==> config.mk <==
export PLATFORM = asap7
export DESIGN_NAME = vx_fpu_packet_split
export DESIGN_NICKNAME = d
export VERILOG_FILES = /design/src/rtl/vx_fpu_packet_split.sv
export SDC_FILE = /design/constraint.sdc
export NUM_CORES = 1
export LEC_CHECK = 0
export BUFFER_PORTS_ARGS = -buffer_cell BUFx2_ASAP7_75t_R
export CORE_AREA = 1 1 25.4 31.6
export CORNER = TC
export DETAILED_ROUTE_END_ITERATION = 12
export DIE_AREA = 0 0 26.4 32.6
export PLACE_DENSITY = 0.84
export SYNTH_ARGS = -nofsm -noshare
export SYNTH_HDL_FRONTEND = slang
export SYNTH_SLANG_ARGS = --single-unit
==> constraint.sdc <==
# times in ps, capacitances in fF
create_clock -name clk -period 550 [get_ports clk]
set_input_delay 27.5 -clock clk [delete_from_list [all_inputs] [get_ports clk]]
set_output_delay 27.5 -clock clk [all_outputs]
set_load 2 [all_outputs]
==> src/rtl/vx_fpu_packet_split.sv <==
// rtl/vx_fpu_packet_split.sv - splits a warp-wide FPU request into lane-sized packets
module vx_fpu_packet_split #(
  parameter int NUM_THREADS = 4,
  parameter int NUM_LANES   = 2,
  parameter int LANE_W      = 96,
  parameter int META_W      = 64,
  localparam int NUM_PKTS   = NUM_THREADS / NUM_LANES,
  localparam int PID_W      = (NUM_PKTS > 1) ? $clog2(NUM_PKTS) : 1
) (
  input  logic                          clk,
  input  logic                          reset,
  input  logic                          in_valid,
  output logic                          in_ready,
  input  logic [NUM_THREADS-1:0]        in_tmask,
  input  logic [NUM_THREADS*LANE_W-1:0] in_data,
  input  logic [META_W-1:0]             in_meta,
  output logic                          out_valid,
  input  logic                          out_ready,
  output logic [NUM_LANES-1:0]          out_tmask,
  output logic [NUM_LANES*LANE_W-1:0]   out_data,
  output logic [META_W-1:0]             out_meta,
  output logic [PID_W-1:0]              out_pid,
  output logic                          out_sop,
  output logic                          out_eop
);

  typedef enum logic {IDLE, BUSY} state_t;

  state_t                        state;
  logic                          valid_q;
  logic [NUM_THREADS-1:0]        tmask_q;
  logic [NUM_THREADS*LANE_W-1:0] data_q;
  logic [NUM_PKTS-1:0]           rem_q;

  logic                          in_fire;
  logic                          out_fire;
  logic [NUM_THREADS-1:0]        src_mask;
  logic [NUM_THREADS*LANE_W-1:0] src_data;
  logic [NUM_PKTS-1:0]           src_act;
  logic [NUM_PKTS-1:0]           nxt_rem;
  logic [PID_W-1:0]              nxt_pid;
  logic [NUM_LANES-1:0]          nxt_tmask;
  logic [NUM_LANES*LANE_W-1:0]   nxt_data;
  logic                          nxt_eop;

  // out_valid is masked while reset is held so a pending packet vanishes immediately
  assign out_valid = valid_q && !reset;
  assign in_ready  = !reset && ((state == IDLE) || (out_valid && out_ready && out_eop));
  assign in_fire   = in_valid && in_ready;
  assign out_fire  = out_valid && out_ready;

  // One scanner serves both the first packet of a new request and each advance;
  // rem_q holds the active packets not yet emitted, excluding the current one.
  always_comb begin
    src_mask  = in_fire ? in_tmask : tmask_q;
    src_data  = in_fire ? in_data : data_q;
    nxt_pid   = '0;
    nxt_tmask = '0;
    nxt_data  = '0;
    nxt_rem   = '0;
    for (int p = 0; p < NUM_PKTS; p++) begin
      src_act[p] = in_fire ? (|in_tmask[p*NUM_LANES +: NUM_LANES]) : rem_q[p];
    end
    for (int p = NUM_PKTS - 1; p >= 0; p--) begin
      if (src_act[p]) nxt_pid = PID_W'(p);
    end
    for (int p = 0; p < NUM_PKTS; p++) begin
      if (PID_W'(p) == nxt_pid) begin
        nxt_tmask = src_mask[p*NUM_LANES +: NUM_LANES];
        nxt_data  = src_data[p*NUM_LANES*LANE_W +: NUM_LANES*LANE_W];
      end
      nxt_rem[p] = src_act[p] && (PID_W'(p) != nxt_pid);
    end
    nxt_eop = ~|nxt_rem;
  end

  always_ff @(posedge clk) begin
    if (reset) begin
      state     <= IDLE;
      valid_q   <= 1'b0;
      out_tmask <= '0;
      out_pid   <= '0;
      out_sop   <= 1'b0;
      out_eop   <= 1'b0;
      rem_q     <= '0;
    end else if (in_fire) begin
      state     <= BUSY;
      valid_q   <= 1'b1;
      tmask_q   <= in_tmask;
      data_q    <= in_data;
      out_meta  <= in_meta;
      out_tmask <= nxt_tmask;
      out_data  <= nxt_data;
      out_pid   <= nxt_pid;
      out_sop   <= 1'b1;
      out_eop   <= nxt_eop;
      rem_q     <= nxt_rem;
    end else if (out_fire) begin
      if (out_eop) begin
        state   <= IDLE;
        valid_q <= 1'b0;
      end else begin
        out_tmask <= nxt_tmask;
        out_data  <= nxt_data;
        out_pid   <= nxt_pid;
        out_sop   <= 1'b0;
        out_eop   <= nxt_eop;
        rem_q     <= nxt_rem;
      end
    end
  end

endmodule

==> impl_metrics.env, run 1 <==
export IMPL_synth_area_leaders="DFFHQNx1 (43%), OR4x1 (8.9%), AO22x2 (6.1%)"
export IMPL_ys_ff_latch=651
export IMPL_drt_pass1_iter_count=6
export IMPL_synth_ff_type="DFFHQNx1"
export IMPL_syn_area_um2=440.1
export IMPL_totalWireLength_um=14720
export IMPL_drc=0
export IMPL_core_area_um2=743.0
export IMPL_drive_gt1_share_pct=51.91
export IMPL_combPwrFrac_pct=31.9
export IMPL_cp_arrival_ps=555
export IMPL_rows=113
export IMPL_finalInstanceArea_um2=582.8
export IMPL_setup_tns_ps=0
export IMPL_rsz0062_at_grt="false"
export IMPL_cp_end_kind="flip-flop"
export IMPL_yosys_warnings=1
export IMPL_cp_max_fo=104
export IMPL_dpl_hpwl_um=7624
export IMPL_cp_data_required_time_ps=633
export IMPL_holdWs_ps=5.214
export IMPL_finalWeightedCongestion=0.5879
export IMPL_outcome="finished with violations"
export IMPL_min_period_over_period_pct=85.92
export IMPL_vias=42492
export IMPL_clock_sinks=651
export IMPL_synth_most_common_cell="DFFHQNx1"
export IMPL_clockPowerShare_pct=23.5
export IMPL_synth_comb_area_leader="simple AND/OR/NAND/NOR gates"
export IMPL_cellInternalPower_mw=3.222
export IMPL_r2r_slack_ps=77
export IMPL_worstSkewPairLatency_ps=95
export IMPL_violations="slew limit"
export IMPL_die_w_um=26.40
export IMPL_yosys_area_share_simple_pct=25.95
export IMPL_power_density_nw_per_um2=7846
export IMPL_hold_path_class="input pin to flip-flop"
export IMPL_vdd_drop_max_uv=4236
export IMPL_post_place_cells=4004
export IMPL_synth_cells=3354
export IMPL_fin_util_pct=78.43
export IMPL_synth_fa_ha_area_share_pct=0
export IMPL_slew_viol_final=71
export IMPL_grt_pass1_wl_um=19370
export IMPL_synth_top_area_share_pct=43.13
export IMPL_nets=5474
export IMPL_avgSynthCellArea_um2=0.1312
export IMPL_reg2reg_depth=7
export IMPL_diodes=0
export IMPL_ys_types=29
export IMPL_p_leak_nw=501.2
export IMPL_cts_root_buffer="BUFx8"
export IMPL_relSlewSlack_pct=-16.17
export IMPL_ys_seq_area_share_pct=43.13
export IMPL_fin_skew_ps=9.356
export IMPL_grt_util_all_layers_pct=17.30
export IMPL_ctsHtreeMaxLevel=2
export IMPL_p_seq_share_pct=44.6
export IMPL_fmax_ghz=2.116
export IMPL_io_pins=719
export IMPL_crit_type="flip-flop to flip-flop"
export IMPL_area_delta_synth_final_pct=32.41
export IMPL_period_minus_slack_ps=472.6
export IMPL_dieArea_um2=860.6
export IMPL_hold_viol_final=0
export IMPL_grt_ovfl_total=0
export IMPL_cap_violations=0
export IMPL_synthArstFlopShare_pct=0
export IMPL_synthXorXnorAreaFrac_pct=0
export IMPL_switching_share_pct=29.51
export IMPL_regArea_um2=189.8
export IMPL_post_cts_setup_buffers=0
export IMPL_dpl_cell_area_um2=478.3
export IMPL_critPathLaunchType="flip-flop"
export IMPL_tightest_slew_ps=371.8
export IMPL_die_y_um=32.60
export IMPL_port_buffers=718
export IMPL_multi_input_area_um2=211.8
export IMPL_yosysTopAreaCell="DFFHQNx1"
export IMPL_power_switching_mw=1.349
export IMPL_grt_pass1_vias=35480
export IMPL_n_fill_cell=2439
export IMPL_tritoncts="done"
export IMPL_clk_pin_slew_ps=21
export IMPL_holdPathStages=4
export IMPL_fin_cells=5269
export IMPL_initial_core_util_pct=59.23
export IMPL_wl_per_cell_um=2.793
export IMPL_setup_viol=0
export IMPL_drtIter0Drc=1303
export IMPL_synthTopCellsByCount="DFFHQNx1 (651), OR4x1 (384), INVx1 (266), AO21x1 (265), BUFx2 (263)"
export IMPL_synth_compound_area_share_pct=22.17
export IMPL_syn_nets=3810
export IMPL_cts_buffer_depth=3
export IMPL_cts_buffers=34
export IMPL_ant_nets=0
export IMPL_grt_max_degree=143
export IMPL_vias_per_cell=8.065
[logic make-up after synthesis]
logic type,count (synthesis)
AND/OR/NAND/NOR,1238
AO/OA/AOI/OAI,856
flip-flops,651
buffers and inverters,609
[path summary, 6_finish.rpt]
| kind | from | endpoint |
|---|---|---|
| max | out_eop | out_data[74] |
| max reg2reg | out_eop | out_data[74] |
| min reg2reg | tmask_q[2] | tmask_q[2] |
| min | in_tmask[2] | out_tmask[0] |
[worst max-delay path, stage by stage (launching register included)]
cell	delay [ps]
DFFHQNx1	66
INVx3	14
AO21x2	63
BUFx10	51
BUFx24	54
AND3x1	50
OR4x1	42
AO22x2	28
[sequential cells by signal, indices dropped and copies added, names as in the netlist]
signal     count
out_sop        1
data_q       384
out_pid        1
out_meta      64
out_tmask      2
rem_q          1
tmask_q        4
out_data     192
valid_q        1
out_eop        1
[stage by stage]
step / worst slack (ps) / power (mW)
after detailed placement: 147.5 / 3.265
after CTS: 139.2 / 4.440
after floorplan: 267.4 / 2.955
final: 77.44 / 4.572
after global routing: 102.0 / 4.646
after global placement: 153.3 / 3.251
[what timing repair did]
action	CTS	global route
gates resized for setup	0	0
hold endpoints to repair	564	199
hold buffers	814	387
[layout by cell type (no fill, tap or decap), types with 2 or more instances in the layout]
master    netlist  routed
OA21x2          4       4
BUFx6f          7      19
INVx3           2       5
AO22x1          9       9
OA211x2       195     195
AO221x1         2       2
AO21x2          2       3
INVx1         266     265
AND2x4          2       2
AND3x1        259     259
BUFx10          0      11
BUFx24          0       7
BUFx3          59      22
BUFx2         263    1922
AO21x1        265     264
BUFx4f         11       8
DFFHQNx1      651     651
NOR2x1        197     197
BUFx16f         0      32
AOI21x1       195     195
AND2x2          2       2
BUFx8           0       5
NAND2x1       196     196
OR4x1         384     384
OR2x2         193     193
AO22x2        183     183
[routing by layer]
layer  wire length [µm]  part of all wire, %  vias up  track usage [%]
M1                    -                    -    15081                -
M2                 3926                   27    21392            37.30
M3                 7272                   49     5163            35.34
M4                 2637                   18      838            6.205
M5                  859                  5.8       12            5.756
M6                    6                0.041        6         0.007201
M7                   14                0.095        -          0.06400
[power by group through the flow]
stage	clock network [mW]	logic (mW)	registers (mW)
2_1_floorplan	0	0.893	2.06
3_3_place_gp	0	1.18	2.07
3_5_place_dp	0	1.19	2.07
4_1_cts	1.06	1.35	2.03
5_1_grt	1.10	1.50	2.05
6_report	1.08	1.46	2.04
[final cells by class]
class                           count  area share [%]
Tap cell                          226           1.131
Inverter                          268           2.029
Timing Repair Buffer             1969           25.25
Clock inverter                      4         0.09257
Multi-Input combinational cell   2094           36.34
Sequential cell                   651           32.57
Clock buffer                       57           2.584
Note: power is estimated with default switching activity, not from simulation.
==> run 2, diff against run 1 <==
BUFFER_PORTS_ARGS = unset   (was -buffer_cell BUFx2_ASAP7_75t_R)
DONT_BUFFER_PORTS = 1   (was unset)
PLACE_DENSITY = 0.75   (was 0.84)
==> impl_metrics.env, run 2 (same netlist as run 1, synthesis figures left out) <==
export IMPL_mostFrequentLayoutCells="BUFx2 (1485), DFFHQNx1 (651), OR4x1 (384), INVx1 (265), AO21x1 (264)"
export IMPL_largest_register="data_q"
export IMPL_n_fill_cell=2744
export IMPL_drt_pass1_iter_count=5
export IMPL_finalInstanceArea_um2=550.7
export IMPL_r2r_slack_ps=100
export IMPL_fmax_ghz=2.222
export IMPL_cp_cell_sequence="INVx3, AOI21x1, BUFx10, BUFx24, BUFx24, OR4x1, OA211x2, AO22x2"
export IMPL_crit_buf_inv=4
export IMPL_cp_slowest_cell="OR4x1"
export IMPL_grt_ovfl_total=0
export IMPL_dpl_hpwl_um=7454
export IMPL_fin_cells=4832
export IMPL_slew_viol_final=103
export IMPL_ant_nets=0
export IMPL_wl_per_cell_um=2.856
export IMPL_critPathLaunchType="flip-flop"
export IMPL_drtIter0Drc=1272
export IMPL_grt_util_all_layers_pct=15.89
export IMPL_outcome="finished with violations"
export IMPL_rows=113
export IMPL_crit_type="flip-flop to flip-flop"
export IMPL_min_period_over_period_pct=81.84
export IMPL_rsz0062_at_grt="false"
export IMPL_die_y_um=32.60
export IMPL_diodes=0
export IMPL_setup_viol=0
export IMPL_cap_violations=0
export IMPL_cp_max_fo=97
export IMPL_cp_data_required_time_ps=635
export IMPL_drive_gt1_share_pct=47.35
export IMPL_vdd_drop_max_uv=3618
export IMPL_dieArea_um2=860.6
export IMPL_grt_pass1_vias=31465
export IMPL_worstSkewPairLatency_ps=93
export IMPL_holdCritStartpoint="in_data[255]"
export IMPL_critPathLaunch="out_eop"
export IMPL_die_w_um=26.40
export IMPL_grt_pass1_wl_um=17720
export IMPL_cts_root_buffer="BUFx8"
export IMPL_totalWireLength_um=13800
export IMPL_mostFrequentLayoutCell="BUFx2"
export IMPL_relSlewSlack_pct=-15.63
export IMPL_r2r_start="out_eop"
export IMPL_cts_buffer_depth=3
export IMPL_vias=40300
export IMPL_hold_path_endpoint="data_q[255]"
export IMPL_io_pins=719
export IMPL_fin_skew_ps=7.509
export IMPL_cts_buffers=35
export IMPL_nets=5036
export IMPL_clk_pin_slew_ps=19
export IMPL_violations="hold timing, slew limit"
export IMPL_holdWs_ps=-26.77
export IMPL_reg_top3="data_q (384), out_data (192), out_meta (64)"
export IMPL_power_density_nw_per_um2=8045
export IMPL_dpl_cell_area_um2=426.5
export IMPL_tritoncts="done"
export IMPL_reg2reg_depth=8
export IMPL_vias_per_cell=8.340
export IMPL_hold_path_class="input pin to flip-flop"
export IMPL_area_delta_synth_final_pct=25.12
export IMPL_cp_end_kind="flip-flop"
export IMPL_cp_arrival_ps=535
export IMPL_setup_tns_ps=0
export IMPL_largest_reg_flops=384
export IMPL_r2r_end="out_data[152]"
export IMPL_clock_sinks=651
export IMPL_finalWeightedCongestion=0.6026
export IMPL_p_leak_nw=478.8
export IMPL_grt_max_degree=194
export IMPL_period_minus_slack_ps=450.1
export IMPL_path_delay_family="buffers and inverters"
export IMPL_slowest_delay_ps=70
export IMPL_post_place_cells=3288
export IMPL_ctsHtreeMaxLevel=2
export IMPL_tightest_slew_ps=370.0
export IMPL_holdPathStages=3
export IMPL_post_cts_setup_buffers=0
export IMPL_port_buffers=0
export IMPL_worst_path_most_repeated_cell="BUFx24"
export IMPL_initial_core_util_pct=59.23
export IMPL_core_area_um2=743.0
export IMPL_drc=0
export IMPL_hold_viol_final=59
==> run 2: how the worst max path moves through the flow <==
stage	to	slack [ps]	cells past startpoint
global placement	out_data[153]	148	5
finish	out_data[152]	100	8
global route	out_data[128]	94	8
detailed placement	out_data[153]	150	5
floorplan	out_data[37]	267	8
CTS	out_data[153]	152	5
==> run 2: worst min-delay path, cell delays in order <==
cell    delay [ps]
BUFx2           17
AO21x1          20
BUFx2           18
==> run 2: power by group <==
| group | internal (mW) | switching [mW] |
|---|---|---|
| clock network | 0.542 | 0.501 |
| registers | 1.88 | 0.155 |
| logic | 0.697 | 0.654 |
| total | 3.12 | 1.31 |
==> run 2: area by class of cell <==
| cell class | instances | area, µm² | area share (%) |
|---|---|---|---|
| Multi-Input combinational cell | 2094 | 211.8 | 38.46 |
| Sequential cell | 651 | 189.8 | 34.47 |
| Timing Repair Buffer | 1530 | 115.9 | 21.04 |
| Clock buffer | 57 | 14.20 | 2.579 |
| Inverter | 268 | 11.82 | 2.147 |
| Tap cell | 226 | 6.590 | 1.197 |
| Clock inverter | 6 | 0.5978 | 0.1085 |
==> run 2: per-layer routing <==
layer  global-route usage [%]  part of all wire, %  wire length [µm]  vias to the layer above
M3                      31.72                   49              6828                     4599
M6                          0                0.072                10                        2
M5                      5.895                  5.6               769                       16
M2                      33.53                   27              3760                    20720
M7                          0                0.036                 5                        -
M4                      6.915                   18              2424                      757
M1                          -                    -                 -                    14206
==> run 2: metrics by stage <==
stage               setup WS [ps]  hold WS [ps]  power, mW  utilization [%]
floorplan                   267.4         35.70      2.955                -
global placement            148.4         24.35      3.040            57.40
detailed placement          150.2         24.90      3.060            57.40
CTS                         151.8        -51.36      4.222            65.97
global route                94.10        -31.55      4.510            74.11
finish                      99.88        -26.77      4.430            74.11
==> run 2: repair_timing <==
action / 4_1_cts / 5_1_grt
hold buffers: 671 / 806
resized for setup: 0 / 0
hold endpoints to repair: 651 / 610
==> run 3, diff against run 2 <==
clock period = 430 ps   (was 550 ps; I/O delays follow)
==> impl_metrics.env, run 3 (same netlist as run 1, synthesis figures left out) <==
export IMPL_outcome="finished with violations"
export IMPL_violations="hold timing, slew limit, setup timing"
export IMPL_grt_max_degree=140
export IMPL_vdd_drop_max_uv=4728
export IMPL_min_period_over_period_pct=106.4
export IMPL_worst_path_most_repeated_cell="AO21x2"
export IMPL_dpl_cell_area_um2=426.7
export IMPL_p_seq_share_pct=45.5
export IMPL_totalWireLength_um=13630
export IMPL_cellInternalPower_mw=4.023
export IMPL_drive_gt1_share_pct=47.35
export IMPL_area_delta_synth_final_pct=25.09
export IMPL_holdWs_ps=-33.47
export IMPL_grt_ovfl_total=0
export IMPL_mostFrequentLayoutCells="BUFx2 (1483), DFFHQNx1 (651), OR4x1 (384), INVx1 (265), AO21x1 (264)"
export IMPL_grt_util_all_layers_pct=15.96
export IMPL_drtIter0Drc=1168
export IMPL_ctsHtreeMaxLevel=2
export IMPL_period_minus_slack_ps=457.7
export IMPL_power_density_nw_per_um2=10390
export IMPL_mostFrequentLayoutCell="BUFx2"
export IMPL_fmax_ghz=2.185
export IMPL_p_leak_nw=478.3
export IMPL_nets=5036
export IMPL_switching_share_pct=29.66
export IMPL_combPwrFrac_pct=30.7
export IMPL_initial_core_util_pct=59.23
export IMPL_tritoncts="done"
export IMPL_cts_root_buffer="BUFx8"
export IMPL_drc=0
export IMPL_critPathLaunch="out_eop"
export IMPL_grt_pass1_wl_um=17730
export IMPL_setup_tns_ps=-1107
export IMPL_post_cts_resized=0
export IMPL_ant_nets=0
export IMPL_cp_arrival_ps=549
export IMPL_worstSkewPairLatency_ps=95
export IMPL_crit_type="flip-flop to flip-flop"
export IMPL_finalInstanceArea_um2=550.6
export IMPL_core_area_um2=743.0
export IMPL_io_pins=719
export IMPL_slew_viol_final=44
export IMPL_cap_violations=0
export IMPL_cp_data_required_time_ps=522
export IMPL_cp_slowest_cell="OA211x2"
export IMPL_largest_reg_flops=384
export IMPL_tightest_slew_ps=331.9
export IMPL_reg_top3="data_q (384), out_data (192), out_meta (64)"
export IMPL_die_w_um=26.40
export IMPL_die_y_um=32.60
export IMPL_hold_path_class="input pin to flip-flop"
export IMPL_dpl_hpwl_um=7580
export IMPL_place_ws_ps=36.41
export IMPL_diodes=0
export IMPL_rows=113
export IMPL_cp_end_kind="flip-flop"
export IMPL_slowest_delay_ps=112
export IMPL_port_buffers=0
export IMPL_drt_pass1_iter_count=4
export IMPL_setup_ws_ps=-27.68
export IMPL_clk_pin_slew_ps=19
export IMPL_setup_viol=65
export IMPL_grtUsagem2_pct=34.29
export IMPL_vias=39665
export IMPL_dieArea_um2=860.6
export IMPL_fin_skew_ps=9.732
export IMPL_cp_max_fo=103
export IMPL_wl_per_cell_um=2.820
export IMPL_cts_buffer_depth=3
export IMPL_clockPowerShare_pct=23.8
export IMPL_cts_buffers=35
export IMPL_grt_util_m3_pct=31.57
export IMPL_relSlewSlack_pct=-3.710
export IMPL_vias_per_cell=8.209
export IMPL_critPathLaunchType="flip-flop"
export IMPL_power_switching_mw=1.697
export IMPL_holdCritStartpoint="in_data[211]"
export IMPL_largest_register="data_q"
export IMPL_cp_cell_sequence="INVx3, AO21x2, AO21x2, BUFx24, OA211x2, AO22x2"
export IMPL_grt_use_m4_pct=7.027
export IMPL_clock_sinks=651
export IMPL_grt_busiest_layer="M2"
export IMPL_grt_pass1_vias=31337
export IMPL_finalWeightedCongestion=0.6008
export IMPL_hold_viol_final=227
export IMPL_r2r_start="out_eop"
==> run 3: cell count changes in the layout (fill, tap and decap cells not counted), moves of 2 or more <==
cell | previous run | this run
BUFx6f | 17 | 27
BUFx10 | 15 | 10
BUFx3 | 22 | 17
INVx3 | 4 | 8
BUFx2 | 1485 | 1483
BUFx4f | 5 | 3
==> run 3: path summary, 6_finish.rpt <==
kind,endpoint,slack [ps],depth (start not counted)
worst min register to register,tmask_q[2],66,2
worst min-delay path,data_q[211],-33,3
worst max register to register,out_data[185],-28,6
worst max-delay path,out_data[185],-28,6
==> run 3: through the flow <==
stage               total power, mW  cells  utilization (%)
CTS                           5.424   4022            66.10
floorplan                     3.780   3354                -
global route                  5.827   4832            74.10
finish                        5.721   4832            74.10
global placement              3.888   3287            57.43
detailed placement            3.912   3287            57.43
==> run 3: critical path: cells and delay by family (launching register included) <==
kind / cells / cell delay, ps
compound gates: 4 / 237
flops: 1 / 65
buf+inv: 2 / 51
==> run 3: routing by layer <==
layer	up-vias	wire (µm)
M1	14206	-
M2	20338	3799
M3	4364	6728
M4	741	2339
M5	12	745
M6	4	10
M7	-	4
==> run 3: final cells by class <==
class | instances | area (µm²)
tap | 226 | 6.590
clock buffer | 52 | 14.11
clock inverter | 11 | 1.283
timing repair buffer | 1530 | 115.1
inverter | 268 | 11.82
sequential | 651 | 189.8
multi-input combinational | 2094 | 211.8
fill | 2815 | 192.5
==> run 3: power by group through the flow <==
stage	registers [mW]	logic, mW	clock network (mW)
6_report	2.60	1.75	1.36
3_3_place_gp	2.65	1.24	0
2_1_floorplan	2.64	1.14	0
4_1_cts	2.60	1.48	1.35
3_5_place_dp	2.66	1.26	0
5_1_grt	2.62	1.81	1.40
==> run 3: repair_timing <==
| item | CTS | global route |
|---|---|---|
| hold endpoints to repair | 651 | 646 |
| setup buffers | 0 | 2 |
| endpoints found under the setup margin | 0 | 74 |
| hold buffers | 672 | 807 |
